--- config.mk ---
export PLATFORM = ihp-sg13g2
export DESIGN_NAME = inst_fetch
export DESIGN_NICKNAME = d
export VERILOG_FILES = /design/src/rtl/inst_fetch.sv
export SDC_FILE = /design/constraint.sdc
export NUM_CORES = 1
export LEC_CHECK = 0
export BUFFER_PORTS_ARGS = -buffer_cell sg13g2_buf_4
export CORE_MARGIN = 20
export CORE_UTILIZATION = 25
export CTS_BUF_LIST = sg13g2_buf_8
export CTS_CLUSTER_DIAMETER = 120
export DETAILED_ROUTE_END_ITERATION = 6
export HOLD_SLACK_MARGIN = 0.05
export PLACE_DENSITY = 0.5
export SLEW_MARGIN = 10
export SYNTH_ARGS = -nofsm -noshare
export SYNTH_HDL_FRONTEND = slang
export SYNTH_SLANG_ARGS = --single-unit
--- constraint.sdc ---
create_clock -name clk -period 3.2 [get_ports clk]
set_clock_uncertainty 0.2 [all_clocks]
set_input_delay 0.48 -clock clk [delete_from_list [all_inputs] [get_ports clk]]
set_output_delay 0.48 -clock clk [all_outputs]
set_load 0.01 [all_outputs]
--- src/rtl/inst_fetch.sv ---
// Instruction-fetch stage: PC -> imem req/ack -> buffered instr toward decode.
// Optional IF_STATS_EN adds saturating fetch_cnt/stall_cnt outputs.
module inst_fetch #(
  parameter int ADDR_W = 8,
  parameter int DATA_W = 32
) (
  input  logic              clk,
  input  logic              rst,
  input  logic [ADDR_W-1:0] pc_value,
  output logic              pc_en,
  input  logic              flush,
  output logic              imem_req,
  output logic [ADDR_W-1:0] imem_addr,
  input  logic              imem_ack,
  input  logic [DATA_W-1:0] imem_rdata,
  output logic [DATA_W-1:0] instr,
  output logic [ADDR_W-1:0] instr_pc,
  output logic              instr_valid,
  input  logic              instr_ready
`ifdef IF_STATS_EN
  ,
  output logic [15:0]       fetch_cnt,
  output logic [15:0]       stall_cnt
`endif
);

  typedef enum logic [1:0] {
    START,
    FETCH,
    FULL,
    DRAIN
  } state_e;

  state_e state_q, state_d;

  logic              req_q, req_d;
  logic [ADDR_W-1:0] addr_q, addr_d;
  logic [DATA_W-1:0] instr_q, instr_d;
  logic [ADDR_W-1:0] ipc_q, ipc_d;
  logic              valid_q, valid_d;

  always_ff @(posedge clk) begin
    if (rst) state_q <= START;
    else     state_q <= state_d;
  end

  always_comb begin
    state_d = state_q;
    unique case (state_q)
      START: state_d = FETCH;
      FETCH: begin
        if (imem_ack && !flush) state_d = FULL;
        else if (!imem_ack && flush) state_d = DRAIN;
      end
      FULL: begin
        if (flush || instr_ready) state_d = FETCH;
      end
      DRAIN: begin
        if (imem_ack) state_d = FETCH;
      end
      default: state_d = START;
    endcase
  end

  always_comb begin
    req_d   = req_q;
    addr_d  = addr_q;
    instr_d = instr_q;
    ipc_d   = ipc_q;
    valid_d = valid_q;
    unique case (state_q)
      START: begin
        req_d  = 1'b1;
        addr_d = pc_value;
      end
      FETCH: begin
        if (imem_ack && !flush) begin
          instr_d = imem_rdata;
          ipc_d   = addr_q;
          valid_d = 1'b1;
          req_d   = 1'b0;
        end else if (imem_ack) begin
          addr_d = pc_value;
        end
      end
      FULL: begin
        if (flush || instr_ready) begin
          valid_d = 1'b0;
          req_d   = 1'b1;
          addr_d  = pc_value;
        end
      end
      DRAIN: begin
        if (imem_ack) addr_d = pc_value;
      end
      default: begin
        req_d   = 1'b0;
        valid_d = 1'b0;
      end
    endcase
  end

  always_ff @(posedge clk) begin
    if (rst) begin
      req_q   <= 1'b0;
      addr_q  <= '0;
      instr_q <= '0;
      ipc_q   <= '0;
      valid_q <= 1'b0;
    end else begin
      req_q   <= req_d;
      addr_q  <= addr_d;
      instr_q <= instr_d;
      ipc_q   <= ipc_d;
      valid_q <= valid_d;
    end
  end

  // PC steps on the same edge the fetched word is captured
  assign pc_en = (state_q == FETCH) && imem_ack
               && !flush && !rst;

  assign imem_req    = req_q;
  assign imem_addr   = addr_q;
  assign instr       = instr_q;
  assign instr_pc    = ipc_q;
  assign instr_valid = valid_q;

`ifdef IF_STATS_EN
  logic [15:0] fcnt_q, scnt_q;
  logic        stall;

  assign stall = ((state_q == FETCH) || (state_q == DRAIN))
               && !imem_ack;

  always_ff @(posedge clk) begin
    if (rst) begin
      fcnt_q <= '0;
      scnt_q <= '0;
    end else begin
      if (pc_en && fcnt_q != 16'hFFFF) fcnt_q <= fcnt_q + 16'd1;
      if (stall && scnt_q != 16'hFFFF) scnt_q <= scnt_q + 16'd1;
    end
  end

  assign fetch_cnt = fcnt_q;
  assign stall_cnt = scnt_q;
`endif

endmodule

--- ihp-sg13g2_excerpts/config.mk ---
# Some lines of ihp-sg13g2/config.mk
# The design's config.mk overrides what is set with ?=.
export DONT_USE_CELLS += \
sg13g2_lgcp_1 \
sg13g2_sighold \
sg13g2_slgcp_1 \
sg13g2_dfrbp_2
export CORE_MARGIN ?= 17.5
export PLACE_DENSITY ?= 0.65
export MIN_ROUTING_LAYER    ?= Metal2
export MAX_ROUTING_LAYER    ?= Metal5
--- ihp-sg13g2_excerpts/tech.lef ---
# Some lines of ihp-sg13g2/lef/sg13g2_tech.lef
LAYER Metal2
  TYPE ROUTING ;
  DIRECTION VERTICAL ;
  PITCH 0.48 ;
  WIDTH 0.20 ;
END Metal2
LAYER Metal3
  TYPE ROUTING ;
  DIRECTION HORIZONTAL ;
  PITCH 0.42 ;
  WIDTH 0.20 ;
END Metal3
LAYER Metal4
  TYPE ROUTING ;
  DIRECTION VERTICAL ;
  PITCH 0.48 ;
  WIDTH 0.20 ;
END Metal4
LAYER Metal5
  TYPE ROUTING ;
  DIRECTION HORIZONTAL ;
  PITCH 0.42 ;
  WIDTH 0.20 ;
END Metal5
# Some lines of ihp-sg13g2/lef/sg13g2_stdcell.lef
SITE CoreSite
  CLASS CORE ;
  SIZE 0.48 BY 3.78 ;
END CoreSite
--- ihp-sg13g2_excerpts/setRC.tcl ---
# Some lines of ihp-sg13g2/setRC.tcl
# Resistance in kohm and capacitance in pF, per um of wire. Final timing uses extracted values instead.
set_layer_rc -layer Metal2 -resistance 2.53519E-03 -capacitance 1.69121E-04
set_layer_rc -layer Metal3 -resistance 1.54329E-03 -capacitance 1.82832E-04
set_layer_rc -layer Metal4 -resistance 6.31424E-04 -capacitance 1.66454E-04
set_layer_rc -layer Metal5 -resistance 6.84051E-04 -capacitance 8.57431E-05
set_wire_rc -signal -resistance 2.07259E-03 -capacitance 1.73072E-04
set_wire_rc -clock -resistance 2.48603E-03 -capacitance 1.44812E-04
--- ihp-sg13g2_excerpts/cells.lib ---
/* Parts of the Liberty data used for synthesis and timing (excerpt, values as in the source).
   Cells: for some kinds of gate, the type with the most total area after synthesis of run 1. Some
   cells of the worst setup path after synthesis of run 1 are included. Delay tables are given for
   some arcs of that path, cut to the rows and columns near its slews and loads. The other tables
   are samples, cut to their first index points. Other cells, attributes and tables are omitted. */
/* ihp-sg13g2/lib/sg13g2_stdcell_typ_1p20V_25C.lib */
library (sg13g2_stdcell_typ_1p20V_25C) {
  delay_model : table_lookup;
  capacitive_load_unit (1,pf);
  leakage_power_unit : "1pW";
  time_unit : "1ns";
  voltage_unit : "1V";
  input_threshold_pct_fall : 50;
  input_threshold_pct_rise : 50;
  nom_temperature : 25;
  nom_voltage : 1.2;
  output_threshold_pct_fall : 50;
  output_threshold_pct_rise : 50;
  slew_lower_threshold_pct_fall : 20;
  slew_lower_threshold_pct_rise : 20;
  slew_upper_threshold_pct_fall : 80;
  slew_upper_threshold_pct_rise : 80;
  operating_conditions (sg13g2_stdcell_typ_1p20V_25C) {
    process : 1;
    temperature : 25;
    voltage : 1.2;
  }
  power_lut_template (POWER_7x7ds1) {
    variable_1 : input_transition_time;
    variable_2 : total_output_net_capacitance;
  }
  lu_table_template (TIMING_DELAY_7x7ds1) {
    variable_1 : input_net_transition;
    variable_2 : total_output_net_capacitance;
  }
  power_lut_template (passive_POWER_7x1ds1) {
    variable_1 : input_transition_time;
  }
  cell (sg13g2_a21oi_1) {
    area : 9.072;
    cell_leakage_power : 114.477;
    pin (Y) {
      direction : "output";
      function : "!((A1*A2)+B1)";
      max_capacitance : 0.3;
    }
    pin (A1) {
      direction : "input";
      capacitance : 0.00301392;
    }
    pin (A2) {
      direction : "input";
      capacitance : 0.00304949;
    }
    pin (B1) {
      direction : "input";
      capacitance : 0.00287829;
    }
  }
  cell (sg13g2_buf_2) {
    area : 9.072;
    pin (X) {
      direction : "output";
      function : "A";
      max_capacitance : 0.6;
      timing () {
        related_pin : "A";
        timing_sense : positive_unate;
        timing_type : combinational;
        cell_fall (TIMING_DELAY_7x7ds1) {
          index_1 ("0.0186, 0.0966, 0.174");
          index_2 ("0.001, 0.0468");
          values ( \
            "0.0610477, 0.122568", \
            "0.0973287, 0.160149", \
            "0.121182, 0.185907" \
          );
        }
      }
    }
    pin (A) {
      direction : "input";
      capacitance : 0.00261926;
    }
  }
  cell (sg13g2_buf_4) {
    area : 14.5152;
    pin (X) {
      direction : "output";
      function : "A";
      max_capacitance : 1.2;
      timing () {
        related_pin : "A";
        timing_sense : positive_unate;
        timing_type : combinational;
        cell_fall (TIMING_DELAY_7x7ds1) {
          index_1 ("0.0186, 0.0966");
          index_2 ("0.001, 0.0936");
          values ( \
            "0.0624446, 0.126646", \
            "0.0998451, 0.165055" \
          );
        }
      }
    }
    pin (A) {
      direction : "input";
      capacitance : 0.00370215;
    }
  }
  cell (sg13g2_dfrbpq_1) {
    area : 48.9888;
    cell_leakage_power : 510.516;
    pin (Q) {
      direction : "output";
      function : "IQ";
      max_capacitance : 0.3;
    }
    pin (CLK) {
      direction : "input";
      capacitance : 0.00276968;
      internal_power () {
        rise_power (passive_POWER_7x1ds1) {
          index_1 ("0.0186, 0.0966");
          values ( \
            "0.0110468, 0.0106605" \
          );
        }
      }
    }
    pin (D) {
      direction : "input";
      capacitance : 0.00141962;
    }
    pin (RESET_B) {
      direction : "input";
      capacitance : 0.00508666;
    }
    ff (IQ,IQN) {
      clear : "RESET_B'";
      clocked_on : "CLK";
      next_state : "D";
    }
  }
  cell (sg13g2_nand2_2) {
    area : 10.8864;
    cell_leakage_power : 160.595;
    pin (Y) {
      direction : "output";
      function : "!(A*B)";
      max_capacitance : 0.6;
      internal_power () {
        related_pin : "B";
        rise_power (POWER_7x7ds1) {
          index_1 ("0.0186, 0.0966");
          index_2 ("0.001, 0.0468");
          values ( \
            "0.0038376, 0.00416932", \
            "0.00355756, 0.00389618" \
          );
        }
      }
    }
    pin (A) {
      direction : "input";
      capacitance : 0.00559162;
    }
    pin (B) {
      direction : "input";
      capacitance : 0.00571313;
    }
  }
  cell (sg13g2_nand3_1) {
    area : 9.072;
    pin (Y) {
      direction : "output";
      function : "!(A*B*C)";
      max_capacitance : 0.3;
      timing () {
        related_pin : "C";
        timing_sense : negative_unate;
        timing_type : combinational;
        cell_fall (TIMING_DELAY_7x7ds1) {
          index_1 ("0.0186, 0.0966, 0.174");
          index_2 ("0.001, 0.0234");
          values ( \
            "0.0571511, 0.192513", \
            "0.0828929, 0.223763", \
            "0.099889, 0.250183" \
          );
        }
      }
    }
    pin (A) {
      direction : "input";
      capacitance : 0.00287977;
    }
    pin (B) {
      direction : "input";
      capacitance : 0.00300949;
    }
    pin (C) {
      direction : "input";
      capacitance : 0.00297917;
    }
  }
  cell (sg13g2_nor2_2) {
    area : 10.8864;
    pin (Y) {
      direction : "output";
      function : "!(A+B)";
      max_capacitance : 0.3;
      timing () {
        related_pin : "B";
        timing_sense : negative_unate;
        timing_type : combinational;
        cell_rise (TIMING_DELAY_7x7ds1) {
          index_1 ("0.0186, 0.0966, 0.174");
          index_2 ("0.001, 0.0234");
          values ( \
            "0.0310609, 0.0993172", \
            "0.0515849, 0.133242", \
            "0.062146, 0.161613" \
          );
        }
      }
    }
    pin (A) {
      direction : "input";
      capacitance : 0.00580332;
    }
    pin (B) {
      direction : "input";
      capacitance : 0.00560432;
    }
  }
}
# --- Word-level counts from Yosys, hierarchy flattened ---
# Cells that the tools add are included.
word_totals:
  in_bits: 45
  regBits: 52
  word_cells: 46
  out_inout_bits: 51
op_classes:
  reduce_logical: 17
  muxes: 15
  eq_ne: 8
ops:
  columns: ["cell", "n"]
  rows:
  - ["8-bit case mux with 4 select lines", 1]
  - ["8-bit 2-to-1 mux", 3]
  - ["3-bit AND reduction", 3]
  - ["2-bit 2-to-1 mux", 4]
  - ["2-bit inequality test, second input constant", 4]
  - ["2-bit case mux with 4 select lines", 1]
  - ["1-bit logical AND", 5]
  - ["2-bit equality test, second input constant", 2]
  - ["1-bit 2-to-1 mux", 4]
  - ["2-bit AND reduction", 2]
  - ["1-bit logical NOT", 3]
  - ["3-bit inequality test, second input constant", 1]
  - ["1-bit case mux with 3 select lines", 1]
  - ["3-bit nonzero test", 1]
  - ["2-bit by 1-bit equality test with 1-bit output, second input constant", 1]
  - ["2-bit logical NOT", 1]
  - ["1-bit case mux with 2 select lines", 1]
  - ["2-bit nonzero test", 1]
  - ["1-bit logical OR", 1]

# --- Longest topological paths before layout ---
# Gate-level depths: netlist of run 1.
depth:
  ltp_word: 5
  mapped_depth: 6
  ltp_nobuf: 4

# --- Worst setup path before layout of run 1 ---
# Ideal clock, no wire load.
synth_path:
  path_kind: "input -> output"
  startpoint: "input port flush"
  endpoint: "output port pc_en"
  t_required_ps: 2520
  slack_ps: 1615
  path_stages: 5
  path_buffers: 2
  arrival_time_ps: 905
  cell_sequence: "nor2_2 nand3_1 buf_2 buf_4 nor2_1"
synth_via:
  elab_chain_cells: 3
synth_rtl:
  columns: ["element", "line", "text"]
  rows:
  - ["start: declaration", "11", "input logic flush,"]
  - ["1-bit logical NOT", "121", "&& !flush && !rst;"]
  - ["1-bit logical AND (2 in a row)", "121", null]
  - ["end: declaration", "10", "output logic pc_en,"]
# No other way between the ends.

# --- Final worst setup path of run 1 ---
# Ends and elaborated chain as after synthesis.

# --- The excerpt's cells in the synthesized netlist of run 1 ---
synth_cells_by_type:
  columns: ["cell", "n", "total_area_um2"]
  rows:
  - ["dfrbpq_1", 52, 2547.4]
  - ["nand2_2", 38, 413.7]
  - ["a21oi_1", 31, 281.2]
  - ["buf_4", 6, 87.1]
  - ["nor2_2", 2, 21.8]
  - ["buf_2", 2, 18.1]
  - ["nand3_1", 1, 9.1]
  - ["other types (16)", 104, 1141.2]
  - ["all cells", 236, 4519.6]

# --- Worst setup path after synthesis of run 1, arc by arc ---
# Ideal clock, no wire load.
synth_path_start:
  path_kind: "input -> output"
  port_arrival_ns: 0.4800
synth_path_arcs:
  columns: ["cell", "pins", "edges", "input_slew_ns", "fanout", "load_cap_pF", "cell_delay_ns", "t_out_ns"]
  rows:
  - ["nor2_2", "B->Y", "fall->rise", 0.0000, 3, 0.0086, 0.0482, 0.5282]
  - ["nand3_1", "C->Y", "rise->fall", 0.0577, 1, 0.0026, 0.0798, 0.6080]
  - ["buf_2", "A->X", "fall->fall", 0.0640, 6, 0.0199, 0.1079, 0.7159]
  - ["buf_4", "A->X", "fall->fall", 0.0442, 10, 0.0288, 0.0941, 0.8100]
  - ["nor2_1", "B->Y", "fall->rise", 0.0373, 1, 0.0100, 0.0953, 0.9053]
synth_path_end:
  arrival_time_ns: 0.9053
  t_required_ns: 2.5200
  slack_ns: 1.6147

==> out/metrics.yaml, run 1 <==
clock_network:
  root_buffer: "buf_8"
  cts_hold_buf: 0
  clk_latency_ns: 0.17
  tritoncts.num_buffers: 9
  clk_transition_reported_paths_ns: 0.03
  post-cts-setup-buffers: 0
  max-clock-path-buffers: 2
  ctsResizeCount: 0
  cts_tree: "built"
  h-tree-depth: 3
  cts.sinks: 52
route:
  firstDrtPassIters: 4
  wl_per_cell_um: 24.1
  vias_per_cell: 4.75
  drt_iter0_drc: 65
  drc: 0
  wl_um: 9610
  via_count: 1892
  ant_nets: 0
global_route:
  grt-ovfl-total: 0
  grt_pass1_wl_um: 14800
  antenna_found_initial: 0
  grt_max_degree: 9
  grt_pass1_vias: 2165
  grtUsageTotal_pct: 4.39
floorplanning:
  die-area_sq_um: 30400
  fp-row-count: 34
  pin_count: 96
  die_x_um: 174
  core_area_sq_um: 17200
  taps: 0
  start_util_pct: 26.3
  dieHeight_um: 174
finish:
  nets: 441
  n_antenna_cell: 0
  utilization_pct: 36.6
  final_cell_mix: "buf_4 (95), dfrbpq_1 (52), tiehi (52)"
  drive_gt1_share_pct: 41.7
  stdcell_area_sq_um: 6300
  area_growth_pct: 39.3
  nFillCells: 1121
  final_common_cell: "buf_4"
  fin_cells: 398
worst_setup_path:
  worstPathRequired_ns: 2.52
  crit_path_start_kind: "primary input"
  arrival_ns: 1.09
  critPathMaxFanout: 6
  critPathKind: "primary input to output pin"
  reg2reg_depth: 7
  endpoint_kind: "output pin"
synthesis:
  netlist_area_sq_um: 4520
  ys_types: 23
  synth_simple_gate_area_share_pct: 21.3
  ys.warnings.count: 1
  synth_comb_area_leader: "simple AND/OR/NAND/NOR gates"
  synth_compound_area_share_pct: 13.2
  synthFlopType: "dfrbpq_1"
  synth_mux_area_share_pct: 0.803
  synthCells: 236
  ys_seq_area_share_pct: 56.4
  synth_xor_area_share_pct: 0
  ys_seq_elements: 52
  avgSynthCellArea_sq_um: 19.2
sta:
  max-slew-margin-rel_pct: 89.6
  finalHoldViolations: 0
  max_freq_mhz: 566
  max_slew.worst_pin.slew_ns: 0.261
  finalSetupTns_ns: 0
  holdWs_ns: 0.0959
  period_needed_ns: 1.77
  drv_fanout: 0
  fin_crit_sh_pct: 55.3
  worst_slack_ns: 1.43
  setup_viol: 0
  slew_violations: 0
  rsz0062_at_grt: "no"
place:
  placed_area_sq_um: 6060
  pre_cts_ws_ns: 1.31
  port_buffers: 95
  finalWeightedCongestion: 0.517
  dpl.hpwl_um: 7810
  place_inst: 385
power:
  p_total_mw: 1.42
  ir_drop_v: 0.00341
  cellPowerDensity_nw_per_um2: 226
  p_leak_nw: 719
flow_run:
  max_cap_viol_count: 0
run_status:
  status: "complete, no violations"
min_path:
  whs_path_depth: 2
  hp-class: "flip-flop to flip-flop"
==> Yosys cell counts, types with 3 or more instances <==
master / count / area [sq um]
nor2_1: 3 / 21.8
buf_1: 4 / 29.0
buf_4: 6 / 87.1
nand2_1: 50 / 363
buf_16: 4 / 181
nand2_2: 38 / 414
nand2b_1: 9 / 81.6
dfrbpq_1: 52 / 2550
a21oi_2: 19 / 276
a21oi_1: 31 / 281
==> kinds of logic after synthesis <==
logic type,after synthesis
AO/OA/AOI/OAI,54
other,1
buffers and inverters,19
AND/OR/NAND/NOR,108
flip-flops,52
multiplexers,2
==> power breakdown <==
group,total [mW],internal [mW],switching (mW)
clock,0.375,0.211,0.164
sequential,0.920,0.909,0.0113
combinational,0.125,0.0665,0.0583
total,1.42,1.19,0.233
==> layer usage <==
metal | global-route usage (%) | routed length, um | vias to the layer above
Metal5 | 0 | 0 | -
Metal1 | - | - | 1079
Metal3 | 7.43 | 4500 | 7
Metal4 | 0 | 24 | 0
Metal2 | 10.4 | 5090 | 806
==> path summary, 6_finish.rpt <==
check / startpoint / to / slack (ns)
worst max-delay path: flush / pc_en / 1.43
worst min-delay path: instr[9] / instr[9] / 0.1
worst max register to register: state_q[1] / instr[8] / 1.63
worst min register to register: instr[9] / instr[9] / 0.1
==> layout make-up <==
type / instances / area, sq um / area share (%)
clock buffers: 9 / 212 / 3.37
clock inverters: 4 / 21.8 / 0.346
inverters: 1 / 5.44 / 0.0865
multi-input cells: 164 / 1600 / 25.4
flip-flops and latches: 52 / 2550 / 40.5
tie cells: 52 / 377 / 5.99
repair buffers: 116 / 1530 / 24.4
==> flip-flops by register name (all words and copies together), names as in the netlist <==
name	flops
state_q	2
instr_valid	1
instr_pc	8
imem_addr	8
imem_req	1
instr	32
==> critical path: stages <==
cell and delay [ns]:
buf_4 0.07, nor2_2 0.06, nand3_1 0.24, nor2_1 0.11, buf_4 0.12
Note: power is estimated with default switching activity, not from simulation.
==> run 2, diff against run 1 <==
==> constraint.sdc (replaced) <==
create_clock -name clk -period 1.8 [get_ports clk]
set_clock_uncertainty 0.2 [all_clocks]
set_input_delay 0.27 -clock clk [delete_from_list [all_inputs] [get_ports clk]]
set_output_delay 0.27 -clock clk [all_outputs]
set_load 0.01 [all_outputs]
==> run 2 against run 1 <==
Net effect:
- total power up 81%
- sequential share of layout area shrank 3.3 points
- via count up 5.8%
- die area unchanged
- critical path depth did not move
- utilization increased by 3.3 points
- first-iteration DRC count down 26%
- critical path type is now flip-flop to output pin
==> out/metrics.yaml, run 2 (same netlist as run 1, synthesis figures left out) <==
floorplanning:
  die_x_um: 174  # unchanged
  taps: 0  # unchanged
  die-area_sq_um: 30400  # unchanged
  dieHeight_um: 174  # unchanged
  start_util_pct: 26.3  # unchanged
  pin_count: 96  # unchanged
  core_area_sq_um: 17200  # unchanged
  fp-row-count: 34  # unchanged
clock_network:
  post-cts-setup-buffers: 0  # unchanged
  h-tree-depth: 3  # unchanged
  clk_transition_reported_paths_ns: 0.03  # about the same
  ctsResizeCount: 0  # unchanged
  cts_tree: "built"
  root_buffer: "buf_8"
  max-clock-path-buffers: 2  # unchanged
  clk_latency_ns: 0.17  # about the same
  cts.sinks: 52  # unchanged
  tritoncts.num_buffers: 9  # unchanged
route:
  dr_wl_metal4_um: 0  # -100%
  metal2Wirelength_um: 5670  # +11%
  drc: 0  # unchanged
  wl_metal3_um: 4400  # -2.2%
  firstDrtPassIters: 3  # -1
  via_count: 2001  # +5.8%
  vias_per_cell: 4.62  # -2.8%
  ant_nets: 0  # unchanged
  wl_per_cell_um: 23.2  # -3.7%
  drt_iter0_drc: 48  # -26%
  wl_um: 10100  # +4.7%
finish:
  nFillCells: 1085  # -3.2%
  n_antenna_cell: 0  # unchanged
  largest_register_ffs: 32  # unchanged
  final_common_cell: "buf_4"
  fin_cells: 433  # +8.8%
  nets: 476  # +7.9%
  utilization_pct: 39.8  # +3.3 points
  area_growth_pct: 51.7
  drive_gt1_share_pct: 39.0  # -2.7 points
  final_cell_mix: "buf_4 (96), dfrbpq_1 (52), tiehi (52)"
sta:
  slew_violations: 0  # unchanged
  drv_fanout: 0  # unchanged
  holdWs_ns: 0.0634  # -0.0326 ns
  max_freq_mhz: 675
  fin_crit_sh_pct: 82.3
  period_needed_ns: 1.48
  max-slew-margin-rel_pct: 88.0  # -1.6 points
  max_slew.worst_pin.slew_ns: 0.300  # +0.0393 ns
  finalHoldViolations: 0  # unchanged
  rsz0062_at_grt: "no"
  setup_viol: 0  # unchanged
  finalSetupTns_ns: 0  # unchanged
worst_setup_path:
  arrival_ns: 1.01  # -0.08 ns
  critPathKind: "flip-flop to output pin"
  critPathMaxFanout: 6  # unchanged
  endpoint_kind: "output pin"
  crit_path_start_kind: "flip-flop"
  crit_buf_inv: 2  # unchanged
  crit_family: "simple AND/OR/NAND/NOR gates"
  slowest_delay_ns: 0.22  # -0.02 ns
  crit_chain: "nor2_2 -> nand3_1 -> buf_1 -> nor2_1 -> buf_4"
  worstPathRequired_ns: 1.33  # -1.19 ns
  cp_slowest_cell: "dfrbpq_1"
global_route:
  grt_max_degree: 9  # unchanged
  grt_pass1_wl_um: 15700  # +5.9%
  grt-ovfl-total: 0  # unchanged
  antenna_found_initial: 0  # unchanged
  grt_pass1_vias: 2294  # +6.0%
  grtUsageTotal_pct: 4.66  # +0.28 points
power:
  p_leak_nw: 695  # -3.3%
  ir_drop_v: 0.00407  # +19%
  cellPowerDensity_nw_per_um2: 375  # +66%
place:
  dpl.hpwl_um: 7990  # +2.3%
  port_buffers: 95  # unchanged
  place_inst: 392  # +1.8%
  finalWeightedCongestion: 0.508  # -1.7%
flow_run:
  max_cap_viol_count: 0  # unchanged
run_status:
  status: "complete, no violations"
min_path:
  hp-class: "primary input to flip-flop"
==> run 2: changes by cell type in the layout (fill, tap and decap cells not counted), sizes merged <==
cell	previous run	this run
dlygate4sd3	0	28
buf	125	132
==> run 2: worst register-to-register path: stages, from the launching register on <==
cell and delay [ns]:
dfrbpq_1 0.22, nor2_2 0.09, and3_1 0.28, buf_1 0.29
nand2_2 0.09, a21oi_1 0.07
==> run 2: final timing paths <==
check / from / end / slack, ns / cells past startpoint
worst min register to register: instr[13] / instr[13] / 0.10 / 2
worst max-delay path: state_q[1] / pc_en / 0.32 / 5
worst min-delay path: imem_rdata[21] / instr[21] / 0.06 / 3
worst max register to register: state_q[1] / instr[20] / 0.43 / 5
==> run 2: through the flow <==
| step | setup slack, ns | power, mW | cell area [sq um] |
|---|---|---|---|
| 2_1_floorplan | 0.635 | 1.77 | 4890 |
| 3_3_place_gp | 0.339 | 1.89 | 6170 |
| 3_5_place_dp | 0.323 | 1.89 | 6170 |
| 4_1_cts | 0.269 | 2.61 | 6860 |
| 5_1_grt | 0.193 | 2.67 | 6860 |
| 6_report | 0.318 | 2.57 | 6860 |
==> run 2: metal layers <==
layer,part of all wire [%],up-vias,GRT usage [%]
Metal2,56,851,11.4
Metal3,44,0,7.63
Metal4,0,0,0
Metal5,0,-,0
Metal1,-,1150,-
==> run 2: timing repair <==
action / CTS / global route
hold endpoints to repair: 28 / 0
setup endpoints to repair: 0 / 0
hold buffers: 28 / 0
==> run 2: area by class of cell <==
type                       instances  area (sq um)  area share (%)
clock buffer                       9           212            3.10
multi-input combinational        164          1600            23.3
timing repair buffer             151          2100            30.6
sequential                        52          2550            37.1
clock inverter                     4          21.8           0.317
tie                               52           377            5.50
inverter                           1          5.44          0.0794
==> run 2: power breakdown <==
part	switching (mW)	internal, mW
Sequential	0.0202	1.62
Clock	0.290	0.375
Combinational	0.111	0.158
==> run 3, diff against run 2 <==
==> constraint.sdc (replaced) <==
create_clock -name clk -period 1.48 [get_ports clk]
set_clock_uncertainty 0.2 [all_clocks]
set_input_delay 0.222 -clock clk [delete_from_list [all_inputs] [get_ports clk]]
set_output_delay 0.222 -clock clk [all_outputs]
set_load 0.01 [all_outputs]
==> run 3 against run 2 <==
Net effect:
- sequential share of layout area shrank 1.3 points
- clock-buffer cell count is the same
- critical path depth grew 1
- critical path type is now flip-flop to flip-flop
- first-iteration DRC count shrank 10%
- flip-flop and latch count is the same
==> out/metrics.yaml, run 3 (same netlist as run 1, synthesis figures left out) <==
worst_setup_path:
  crit_path_start_kind: "flip-flop"
  crit_buf_inv: 2  # unchanged
  critPathMaxFanout: 8  # +2
  critPathKind: "flip-flop to flip-flop"
  crit_family: "buffers and inverters"
  arrival_ns: 1.26  # +0.25 ns
  crit_chain: "nor2b_2 -> a22oi_1 -> buf_8 -> nand2b_1 -> a21oi_1 -> dlygate4sd3_1"
  worstPathRequired_ns: 1.33  # about the same
  slowest_delay_ns: 0.37  # +0.15 ns
  endpoint_kind: "flip-flop"
  cp_slowest_cell: "dlygate4sd3_1"
sta:
  drv_fanout: 0  # unchanged
  max_freq_mhz: 711
  setup_viol: 0  # unchanged
  rsz0062_at_grt: "no"
  finalHoldViolations: 0  # unchanged
  max-slew-margin-rel_pct: 91.5  # +3.4 points
  period_needed_ns: 1.41
  fin_crit_sh_pct: 95.0
  finalSetupTns_ns: 0  # unchanged
  max_slew.worst_pin.slew_ns: 0.214  # -0.0855 ns
  slew_violations: 0  # unchanged
  holdWs_ns: 0.0969  # +0.0335 ns
floorplanning:
  pin_count: 96  # unchanged
  die_x_um: 174  # unchanged
  fp-row-count: 34  # unchanged
  dieHeight_um: 174  # unchanged
  start_util_pct: 26.3  # unchanged
  taps: 0  # unchanged
  die-area_sq_um: 30400  # unchanged
  core_area_sq_um: 17200  # unchanged
global_route:
  grt_pass1_vias: 2290  # -0.17%
  grt_pass1_wl_um: 15600  # -0.41%
  grtUsageTotal_pct: 4.59  # -0.071 points
  grt-ovfl-total: 0  # unchanged
  antenna_found_initial: 0  # unchanged
  grt_max_degree: 9  # unchanged
min_path:
  hp-class: "flip-flop to flip-flop"
finish:
  final_common_cell: "buf_4"
  area_growth_pct: 57.5
  final_cell_mix: "buf_4 (98), tiehi (52), dfrbpq_1 (51)"
  largest_register_ffs: 32  # unchanged
  drive_gt1_share_pct: 39.4  # +0.34 points
  nFillCells: 1075  # -0.92%
  utilization_pct: 41.4  # +1.5 points
  n_antenna_cell: 0  # unchanged
  nets: 490  # +2.9%
place:
  port_buffers: 95  # unchanged
  dpl.hpwl_um: 8040  # +0.60%
  finalWeightedCongestion: 0.510  # +0.43%
route:
  metal2Wirelength_um: 5390  # -4.8%
  wl_um: 9900  # -1.6%
  wl_per_cell_um: 22.1  # -4.7%
  wl_metal3_um: 4490  # +2.0%
  drt_iter0_drc: 43  # -10%
  vias_per_cell: 4.68  # +1.2%
  ant_nets: 0  # unchanged
  drc: 0  # unchanged
  dr_wl_metal4_um: 20  # +20 um
  firstDrtPassIters: 4  # +1
  via_count: 2091  # +4.5%
clock_network:
  cts.sinks: 52  # unchanged
  max-clock-path-buffers: 2  # unchanged
  h-tree-depth: 3  # unchanged
  tritoncts.num_buffers: 9  # unchanged
  root_buffer: "buf_8"
  clk_latency_ns: 0.17  # about the same
  clk_transition_reported_paths_ns: 0.03  # about the same
  cts_tree: "built"
run_status:
  status: "complete, no violations"
power:
  p_leak_nw: 684  # -1.5%
  ir_drop_v: 0.00706  # +74%
  p_total_mw: 3.15  # +23%
  cellPowerDensity_nw_per_um2: 442  # +18%
flow_run:
  max_cap_viol_count: 0  # unchanged
[run 3: cell count changes in the layout (fill, tap and decap cells not counted)]
cell	before	now
dlygate4sd3_1	28	43
buf_4	96	98
dfrbpq_1	52	51
dfrbpq_2	0	1
buf_2	1	5
buf_1	23	16
[run 3: final timing paths]
path / to / startpoint / depth (start not counted) / slack [ns]
max: imem_addr[2] / state_q[1] / 6 / 0.07
min: instr[9] / instr[9] / 2 / 0.1
max reg2reg: imem_addr[2] / state_q[1] / 6 / 0.07
min reg2reg: instr[9] / instr[9] / 2 / 0.1
[run 3: stage by stage]
| stage | area, sq um | setup WS (ns) | std cells |
|---|---|---|---|
| 3_5_place_dp | 6180 | 0.166 | 391 |
| 6_report | 7120 | 0.0735 | 447 |
| 4_1_cts | 7120 | 0.0316 | 447 |
| 2_1_floorplan | 4890 | 0.408 | 287 |
| 5_1_grt | 7120 | 0.00653 | 447 |
| 3_3_place_gp | 6180 | 0.177 | 391 |
[run 3: timing repair]
action	4_1_cts	5_1_grt
hold buffers	43	0
setup buffers	0	0
setup endpoints to repair	0	1
resized for setup	0	1
endpoints found under the hold margin	40	0
[run 3: where the power goes]
part	total [mW]	switching, mW	internal [mW]
combinational	0.355	0.138	0.217
clock	0.804	0.347	0.456
sequential	1.99	0.0250	1.97
[run 3: area by class of cell]
type / count / area (sq um) / share of cell area, %
Clock buffer: 9 / 212 / 2.98
Tie cell: 52 / 377 / 5.30
Sequential cell: 52 / 2550 / 35.8
Clock inverter: 4 / 21.8 / 0.306
Inverter: 1 / 5.44 / 0.0765
Timing Repair Buffer: 165 / 2360 / 33.1
Multi-Input combinational cell: 164 / 1600 / 22.4
[run 3: per-layer routing]
metal   vias to the layer above  GRT usage (%)  part of all wire (%)
Metal1                     1178              -                     -
Metal2                      904           11.0                    54
Metal3                        9           7.70                    45
Metal4                        0              0                  0.20
Metal5                        -              0                     0
[run 3: worst reg2reg max path: stages, from the launching register on]
cell           delay, ns
dfrbpq_2            0.22
nor2b_2             0.12
a22oi_1             0.11
buf_8               0.12
nand2b_1            0.08
a21oi_1             0.07
dlygate4sd3_1       0.37
